<file path="src/rtl/ab_pkg.sv">
// Shared definitions for the 65C02 address-bus generator: ab_op field layout,
// selector codes and the canonical sequencer encodings.
package ab_pkg;

  // Bit positions inside the 12-bit ab_op word {I,P,H,F,AHB[2:0],ABL[3:0],CI}
  localparam int AB_CI_BIT  = 0;
  localparam int AB_ABL_LSB = 1;
  localparam int AB_ABL_MSB = 4;
  localparam int AB_AHB_LSB = 5;
  localparam int AB_AHB_MSB = 7;
  localparam int AB_F_BIT   = 8;
  localparam int AB_H_BIT   = 9;
  localparam int AB_P_BIT   = 10;
  localparam int AB_I_BIT   = 11;

  typedef struct packed {
    logic       i;
    logic       p;
    logic       h;
    logic       f;
    logic [2:0] ahb;
    logic [1:0] opb;   // ABL[3:2]
    logic [1:0] opa;   // ABL[1:0]
    logic       ci;
  } ab_op_t;

  // Low-adder operand selectors
  localparam logic [1:0] OPA_ZERO  = 2'b00;
  localparam logic [1:0] OPA_ZERO1 = 2'b01;
  localparam logic [1:0] OPA_ABL   = 2'b10;
  localparam logic [1:0] OPA_REG   = 2'b11;

  localparam logic [1:0] OPB_ZERO  = 2'b00;
  localparam logic [1:0] OPB_DB    = 2'b01;
  localparam logic [1:0] OPB_AHL   = 2'b10;
  localparam logic [1:0] OPB_PCL   = 2'b11;

  // High-byte selectors
  localparam logic [2:0] AHB_ZERO    = 3'b000;
  localparam logic [2:0] AHB_RSV1    = 3'b001;
  localparam logic [2:0] AHB_STACK   = 3'b010;
  localparam logic [2:0] AHB_RSV3    = 3'b011;
  localparam logic [2:0] AHB_ABH     = 3'b100;
  localparam logic [2:0] AHB_ABH_DEC = 3'b101;
  localparam logic [2:0] AHB_PCH     = 3'b110;
  localparam logic [2:0] AHB_DB      = 3'b111;

  // Canonical encodings; don't-care I/P bits are tied to 0
  localparam logic [11:0] AB_OP_INC          = 12'b0010_100_0010_1;
  localparam logic [11:0] AB_OP_ZP_DB_REG    = 12'b1110_000_0111_0;
  localparam logic [11:0] AB_OP_PC           = 12'b0000_110_1100_0;
  localparam logic [11:0] AB_OP_IDX_STORE_PC = 12'b1110_111_1011_0;
  localparam logic [11:0] AB_OP_SP           = 12'b0100_010_0011_0;
  localparam logic [11:0] AB_OP_IDX_KEEP_PC  = 12'b0010_111_1011_0;
  localparam logic [11:0] AB_OP_SP_INC       = 12'b0110_010_0011_1;
  localparam logic [11:0] AB_OP_SP_KEEP_PC   = 12'b0000_010_0011_0;
  localparam logic [11:0] AB_OP_SP_STORE_PC1 = 12'b1110_010_0011_0;
  localparam logic [11:0] AB_OP_FF_REG       = 12'b0001_000_0011_0;
  localparam logic [11:0] AB_OP_BR_FWD       = 12'b0010_100_0110_1;
  localparam logic [11:0] AB_OP_BR_BACK      = 12'b0010_101_0110_1;

endpackage

</file>
<file path="src/rtl/ab_gen_hi_sel.sv">
// Combinational high-byte mux/adder for the address bus. Carry from the low
// adder is folded in here; everything wraps mod 256.
module ab_hi_sel
  import ab_pkg::*;
(
  input  logic [2:0] ahb,
  input  logic       f,
  input  logic       cout,
  input  logic [7:0] ab_hi,
  input  logic [7:0] pc_hi,
  input  logic [7:0] db,
  output logic [7:0] hi
);

  logic [7:0] c8;
  assign c8 = {7'b0, cout};

  always_comb begin
    hi = 8'h00;
    case (ahb)
      AHB_ZERO:    hi = f ? 8'hFF : 8'h00;
      AHB_STACK:   hi = 8'h01;
      AHB_ABH:     hi = ab_hi + c8;
      AHB_ABH_DEC: hi = ab_hi + 8'hFF + c8;
      AHB_PCH:     hi = pc_hi + c8;
      AHB_DB:      hi = db + c8;
      default:     hi = 8'h00;   // reserved codes
    endcase
  end

endmodule

</file>
<file path="src/rtl/ab_gen.sv">
// Registered address-bus generator: low-byte adder, AB/PC/AHL registers and
// RDY stall. AB, PC and AHL all update from pre-edge values on the same edge.
module ab_gen
  import ab_pkg::*;
#(
  parameter logic [15:0] RESET_VEC = 16'hFFFC
) (
  input  logic        clk,
  input  logic        reset,
  input  logic        RDY,
  input  logic [11:0] ab_op,
  input  logic [7:0]  DB,
  input  logic [7:0]  REG,
  output logic [15:0] AB,
  output logic [15:0] PC
);

  ab_op_t     op;
  logic [7:0] ahl;
  logic [7:0] opa, opb, hi;
  logic [8:0] lo_sum;

  assign op = ab_op_t'(ab_op);

  always_comb begin
    opa = 8'h00;
    case (op.opa)
      OPA_ABL: opa = AB[7:0];
      OPA_REG: opa = REG;
      default: opa = 8'h00;
    endcase
  end

  always_comb begin
    opb = 8'h00;
    case (op.opb)
      OPB_DB:  opb = DB;
      OPB_AHL: opb = ahl;
      OPB_PCL: opb = PC[7:0];
      default: opb = 8'h00;
    endcase
  end

  assign lo_sum = {1'b0, opa} + {1'b0, opb} + {8'b0, op.ci};

  ab_hi_sel u_hi_sel (
    .ahb   (op.ahb),
    .f     (op.f),
    .cout  (lo_sum[8]),
    .ab_hi (AB[15:8]),
    .pc_hi (PC[15:8]),
    .db    (DB),
    .hi    (hi)
  );

  always_ff @(posedge clk) begin
    if (reset) begin
      AB  <= RESET_VEC;
      PC  <= 16'h0000;
      ahl <= 8'h00;
    end else if (RDY) begin
      AB <= {hi, lo_sum[7:0]};
      if (op.h) ahl <= DB;
      if (op.p) PC <= AB + {15'b0, op.i};
    end
  end

endmodule

</file>
<file path="config.mk">
export PLATFORM = ihp-sg13g2
export DESIGN_NAME = ab_gen
export DESIGN_NICKNAME = d
export VERILOG_FILES = /design/src/rtl/ab_pkg.sv /design/src/rtl/ab_gen_hi_sel.sv /design/src/rtl/ab_gen.sv
export SDC_FILE = /design/constraint.sdc
export NUM_CORES = 1
export LEC_CHECK = 0
export BUFFER_PORTS_ARGS = -buffer_cell sg13g2_buf_1
export CAP_MARGIN = 0
export CORE_MARGIN = 20
export CORE_UTILIZATION = 55
export DETAILED_ROUTE_END_ITERATION = 10
export PLACE_DENSITY = 0.81
export SLEW_MARGIN = 10
export SYNTH_ARGS = -nofsm -noshare
export SYNTH_HDL_FRONTEND = slang
export SYNTH_SLANG_ARGS = --single-unit
</file>
<file path="constraint.sdc">
create_clock -name clk -period 2.45 [get_ports clk]
set_input_delay 0.49 -clock clk [delete_from_list [all_inputs] [get_ports clk]]
set_output_delay 0.49 -clock clk [all_outputs]
set_load 0.005 [all_outputs]
</file>
==> metrics.yaml, run 1 <==
avgSynthCellArea_sq_um: 14.10
drv_fanout: 0
io_buffers: 62
cts_max_path_buffers: 2
slew_violations: 0
cp.arrival_ns: 2.44
h-tree-depth: 3
clkPwrFrac_pct: 18.3
cts_sinks: 40
antenna_left: 0
drc: 0
p_leak_nw: 237.9
tap_cells: 0
crit_required_ns: 2.54
wl_microns: 12630
yosys.cell_types.count: 35
rr_startpoint: "AB[5]$_SDFFE_PP1P_"
place_area_sq_um: 6437
hold_end: "ahl[6]$_SDFFE_PP0P_"
rr_worst_depth: 12
std_cell_rows: 26
wl_metal3_microns: 6044
hold_start: "ahl[6]$_SDFFE_PP0P_"
place.gp.congestion: 0.5246
grt_usage_pct: 8.720
diodes: 0
routed.top_layer: "Metal5"
skew_ns: 0.005309
numCtsBuffers: 9
gr-total-overflow: 0
swShare_pct: 23.62
power_density_nw_per_um2: 235.7
synth_area_sq_um: 5822
syn2layout_area_growth_pct: 13.96
drive_gt1_share_pct: 5.597
die-area_sq_um: 20420
reg2reg_setup_slack_ns: 0.40
ys_seq_elements: 40
final_area_sq_um: 6635
relSlewSlack_pct: 89.34
outcome: "finished clean"
nNetsFinal: 569
via_per_inst: 5.940
max_freq_ghz: 0.4242
metal2Wirelength_microns: 6053
clk_pin_slew_worst_paths_ns: 0.04
ys_warn_count: 1
dp_hpwl_microns: 10390
grt_max_degree: 9
synth.largest_area_cell: "dfrbpq_1"
clock_latency_ns: 0.23
critPathLaunchType: "input port"
yosys-top-cells-count: "nor2_1 (62), a21oi_1 (52), nand2_1 (52)"
synth_top_area_share_pct: 33.66
layout_min_cycle_time_ns: 2.358
pwr-share-seq_pct: 61.7
hold_viol: 0
setup_viol: 0
grt_pass1_wl_microns: 19700
routed-wl-metal4_microns: 512
max_cap_violations: 0
min_period_over_period_pct: 96.23
holdPathStages: 2
internal_power_mw: 1.194
grt_pass1_vias: 3166
utilization_pct: 65.73
min_path_type: "reg -> reg"
yosysMostFrequentCell: "nor2_1"
fillCellCount: 564
worstMarginPinSlew_ns: 0.2673
ios: 63
seq_area_frac_synth_pct: 33.66
start_util_pct: 57.67
peakVddDrop_uv: 3804
path_class: "in -> reg"
synth_cells: 413
drtIter0Drc: 227
critPathLaunch: "ab_op[3]"
cts_tree: "built"
clockRootBuffer: "buf_4"
dr.pass1.iters: 5
vias: 3184
wl_per_cell_microns: 23.57
holdWs_ns: 0.3031
antenna_found_initial: 0
p_comb_share_pct: 19.9
regToRegEndpoint: "AB[10]$_SDFFE_PP1P_"
switching_power_mw: 0.3694
synthFlopType: "dfrbpq_1"
core_sq_um: 10100
worst-path-max-fanout: 7
cp-end-kind: "flip-flop"
ys_top_cells_by_area: "dfrbpq_1 (34%), a21oi_1 (8.1%), nor2_1 (7.7%)"
die_w_microns: 142.9
die_y_microns: 142.9
## worst max-delay path by stage
| stage | end | slack, ns | depth (start not counted) |
|---|---|---|---|
| finish | AB[10]$_SDFFE_PP1P_ | 0.09 | 15 |
| global route | AB[15]$_SDFFE_PP1P_ | -0.02 | 15 |
| CTS | AB[10]$_SDFFE_PP1P_ | 0.06 | 13 |
| detailed placement | AB[10]$_SDFFE_PP1P_ | -0.18 | 13 |
| global placement | AB[10]$_SDFFE_PP1P_ | -0.07 | 13 |
| floorplan | AB[15]$_SDFFE_PP1P_ | 0.24 | 14 |
## placed cells by master, fill, tap and decap left out, drive strengths merged, types with 4 or more instances in the layout
cell type and instances:
buf 115, nor2 62, nand2 53, a21oi 52
dfrbpq 40, tiehi 40, mux2 27, xnor2 21
xor2 16, o21ai 16, a221oi 15, inv 14
a22oi 10, nand3 10, nor3 10, and2 7
nand2b 5, and3 4, nor2b 4
## metal layers
layer   GRT usage, %  up-vias
Metal5             0        -
Metal4             0        2
Metal3         14.77      105
Metal2         20.77     1422
Metal1             -     1655
## power groups by stage
stage	logic [mW]	registers, mW	clock network (mW)
final	0.312	0.965	0.287
after global routing	0.345	0.970	0.317
after CTS	0.305	0.965	0.294
after detailed placement	0.304	0.975	0
after global placement	0.296	0.973	0
after floorplan	0.232	0.958	0
## kinds of logic (layout without fill, tap and decap cells)
logic type | Yosys count | after routing | synth area share, %
other cells | 1 | 40 | 0.1247
flops | 40 | 40 | 33.66
buf+inv | 45 | 129 | 7.916
compound gates | 96 | 96 | 16.85
mux | 27 | 27 | 8.664
simple gates | 167 | 167 | 23.56
xor+xnor | 37 | 37 | 9.225
## layout make-up
cell class              count  area (sq um)  share of cell area (%)
clock buffers               9         130.6                   1.969
inverters                  14         78.02                   1.176
flip-flops and latches     40          1960                   29.53
repair buffers            106         778.4                   11.73
tie cells                  40         290.3                   4.375
multi-input cells         327          3398                   51.22
## per-stage QoR
stage	power [mW]	TNS, ns	std cells	setup WS (ns)
final	1.564	0	536	0.09235
after global routing	1.632	-0.06651	536	-0.02360
after floorplan	1.189	0	452	0.2417
after detailed placement	1.279	-0.8186	519	-0.1830
after CTS	1.564	0	528	0.06049
after global placement	1.269	-0.1792	519	-0.06567
## flip-flops by register name (all words and copies together) (netlist names)
name  count
PC       16
ahl       8
AB       16
## repair_timing
action	CTS	global route
hold buffers	0	0
setup endpoints to repair	0	6
endpoints found under the hold margin	0	0
gates resized for setup	0	1
setup buffers	0	8
## critical path, stage by stage
cell      delay [ns]
buf_1           0.17
buf_2           0.15
mux2_2          0.19
a22oi_1         0.13
xnor2_1         0.17
nand4_1         0.15
buf_1           0.10
nor2_1          0.10
o21ai_1         0.09
buf_2           0.12
buf_1           0.09
a21oi_1         0.08
xor2_1          0.17
a21oi_1         0.09
a221oi_1        0.16
(Power assumes the default switching activity.)
==> run 2: changes to the inputs <==
==> constraint.sdc (replaced) <==
create_clock -name clk -period 2.45 [get_ports clk]
set_input_delay 0.1225 -clock clk [delete_from_list [all_inputs] [get_ports clk]]
set_output_delay 0.1225 -clock clk [all_outputs]
set_load 0.005 [all_outputs]
==> run 2 against run 1 <==
Via count is 0.60% higher. Die area stayed put. Critical endpoint unchanged. Clock power hardly changed. Highest routed layer unchanged. Routed wire length is 1.9% higher. Hold slack worse by 0.20 ns. Global-route usage is 0.21 points higher. Critical path type is now reg -> reg. Largest power group unchanged. Final cell count is 3.5% lower.
==> metrics.yaml, run 2 (same netlist as run 1, synthesis figures left out) <==
top_usage_layer: "Metal2"
core_sq_um: 10100
outcome: "finished clean"
numCtsBuffers: 9
ios: 63
tns_ns: 0
swShare_pct: 23.64
regToRegEndpoint: "AB[10]$_SDFFE_PP1P_"
setup_viol: 0
dr.pass1.iters: 5
critPathLaunchType: "flip-flop"
rsz0062_at_grt: "no"
die-area_sq_um: 20420
hold_viol: 0
hold_end: "ahl[6]$_SDFFE_PP0P_"
clockRootBuffer: "buf_4"
die_y_microns: 142.9
internal_power_mw: 1.188
crit_required_ns: 2.53
std_cell_rows: 26
antenna_left: 0
grt_pass1_wl_microns: 20330
drc: 0
p_comb_share_pct: 19.8
nNetsFinal: 550
diodes: 0
start_util_pct: 57.67
grt_use_metal2_pct: 21.56
drive_gt1_share_pct: 4.642
rr_worst_depth: 11
slew_violations: 0
grt_usage_pct: 8.931
max_freq_ghz: 0.4549
cts_max_path_buffers: 2
min_period_over_period_pct: 89.73
hold_start: "DB[6]"
die_w_microns: 142.9
drv_fanout: 0
path_class: "reg -> reg"
tap_cells: 0
finalPower_mw: 1.557
power_density_nw_per_um2: 240.1
layout_min_cycle_time_ns: 2.198
wl_per_cell_microns: 24.89
antenna_found_initial: 0
cts_sinks: 40
clk_pin_slew_worst_paths_ns: 0.04
pwr-share-seq_pct: 61.9
crit_chain: "mux2_2 -> a22oi_1 -> xor2_1 -> nand4_1 -> o21ai_1 -> o21ai_1 -> buf_1 -> a21oi_1 -> xor2_1 -> a21oi_1 -> a221oi_1"
clkPwrFrac_pct: 18.2
grt_pass1_vias: 3171
rr_startpoint: "PC[4]$_SDFFE_PP0P_"
grt_max_degree: 9
vias: 3203
final_common_cell: "buf_1"
cts_setup_buffers: 0
place.gp.congestion: 0.5228
grt_use_metal4_pct: 0.02315
h-tree-depth: 3
max_cap_violations: 0
drtIter0Drc: 284
dp_hpwl_microns: 10540
skew_ns: 0.007810
switching_power_mw: 0.3680
cp.arrival_ns: 2.27
syn2layout_area_growth_pct: 11.37
io_buffers: 62
via_per_inst: 6.195
critical_path.slowest_cell: "xor2_1"
p_leak_nw: 249.6
gr-total-overflow: 0
cts_tree: "built"
worstMarginPinSlew_ns: 0.3211
peakVddDrop_uv: 2602
cts_resized: 0
wl_microns: 12870
worst-path-max-fanout: 8
relSlewSlack_pct: 87.20
reg.largest.list: "AB: 16 flops, PC: 16 flops, ahl: 8 flops"
min_path_type: "in -> reg"
holdPathStages: 3
ctsHoldBuffers: 0
cp-end-kind: "flip-flop"
grt.metal3_usage_pct: 14.89
final_cell_mix: "buf_1 (87), nor2_1 (62), nand2_1 (52), a21oi_1 (52)"
reg2reg_setup_slack_ns: 0.25
cp_slowest_stage_delay_ns: 0.27
clock_latency_ns: 0.23
## run 2: cell count changes in the layout (fill, tap and decap cells not counted), sizes merged
cell  change
buf      -19
## run 2: worst max-delay path: cells and delay by family (launching register included)
kind	cells	cell delay, ns
xor+xnor	2	0.43
compound gates	6	0.90
mux	1	0.14
flops	1	0.20
buf+inv	1	0.17
simple gates	1	0.21
## run 2: stage by stage
| step | cells | instance area [sq um] | utilization (%) | hold WS, ns | worst slack (ns) |
|---|---|---|---|---|---|
| floorplan | 452 | 6105 | - | 0.2245 | 0.6092 |
| global placement | 508 | 6354 | 62.94 | 0.2871 | 0.2858 |
| detailed placement | 508 | 6354 | 62.94 | 0.2973 | 0.1673 |
| CTS | 517 | 6485 | 64.23 | 0.09768 | 0.3006 |
| global route | 517 | 6485 | 64.23 | 0.09788 | 0.07828 |
| finish | 517 | 6485 | 64.23 | 0.1048 | 0.2516 |
## run 2: worst max path at each step
stage / startpoint / depth (start not counted) / to
6_report: PC[4]$_SDFFE_PP0P_ / 11 / AB[10]$_SDFFE_PP1P_
5_1_grt: AB[0]$_SDFFE_PP0P_ / 11 / AB[10]$_SDFFE_PP1P_
4_1_cts: AB[0]$_SDFFE_PP0P_ / 11 / AB[15]$_SDFFE_PP1P_
3_5_place_dp: ab_op[3] / 12 / AB[15]$_SDFFE_PP1P_
3_3_place_gp: ab_op[3] / 12 / AB[15]$_SDFFE_PP1P_
2_1_floorplan: ab_op[3] / 14 / AB[15]$_SDFFE_PP1P_
## run 2: power groups by stage
| stage | clock network (mW) | logic (mW) | registers, mW |
|---|---|---|---|
| 2_1_floorplan | 0 | 0.232 | 0.958 |
| 6_report | 0.284 | 0.309 | 0.964 |
| 3_3_place_gp | 0 | 0.294 | 0.972 |
| 5_1_grt | 0.315 | 0.340 | 0.969 |
| 4_1_cts | 0.291 | 0.305 | 0.964 |
| 3_5_place_dp | 0 | 0.303 | 0.974 |
## run 2: metal layers
layer | vias to the layer above | wire length, microns
Metal3 | 139 | 6119
Metal4 | 2 | 664
Metal5 | - | 8
Metal1 | 1617 | -
Metal2 | 1445 | 6074
## run 2: area by class of cell
type	instances	area, sq um
Fill cell	550	3611
Multi-Input combinational cell	327	3395
Sequential cell	40	1960
Timing Repair Buffer	87	631.4
Tie cell	40	290.3
Clock buffer	9	130.6
Inverter	14	78.02
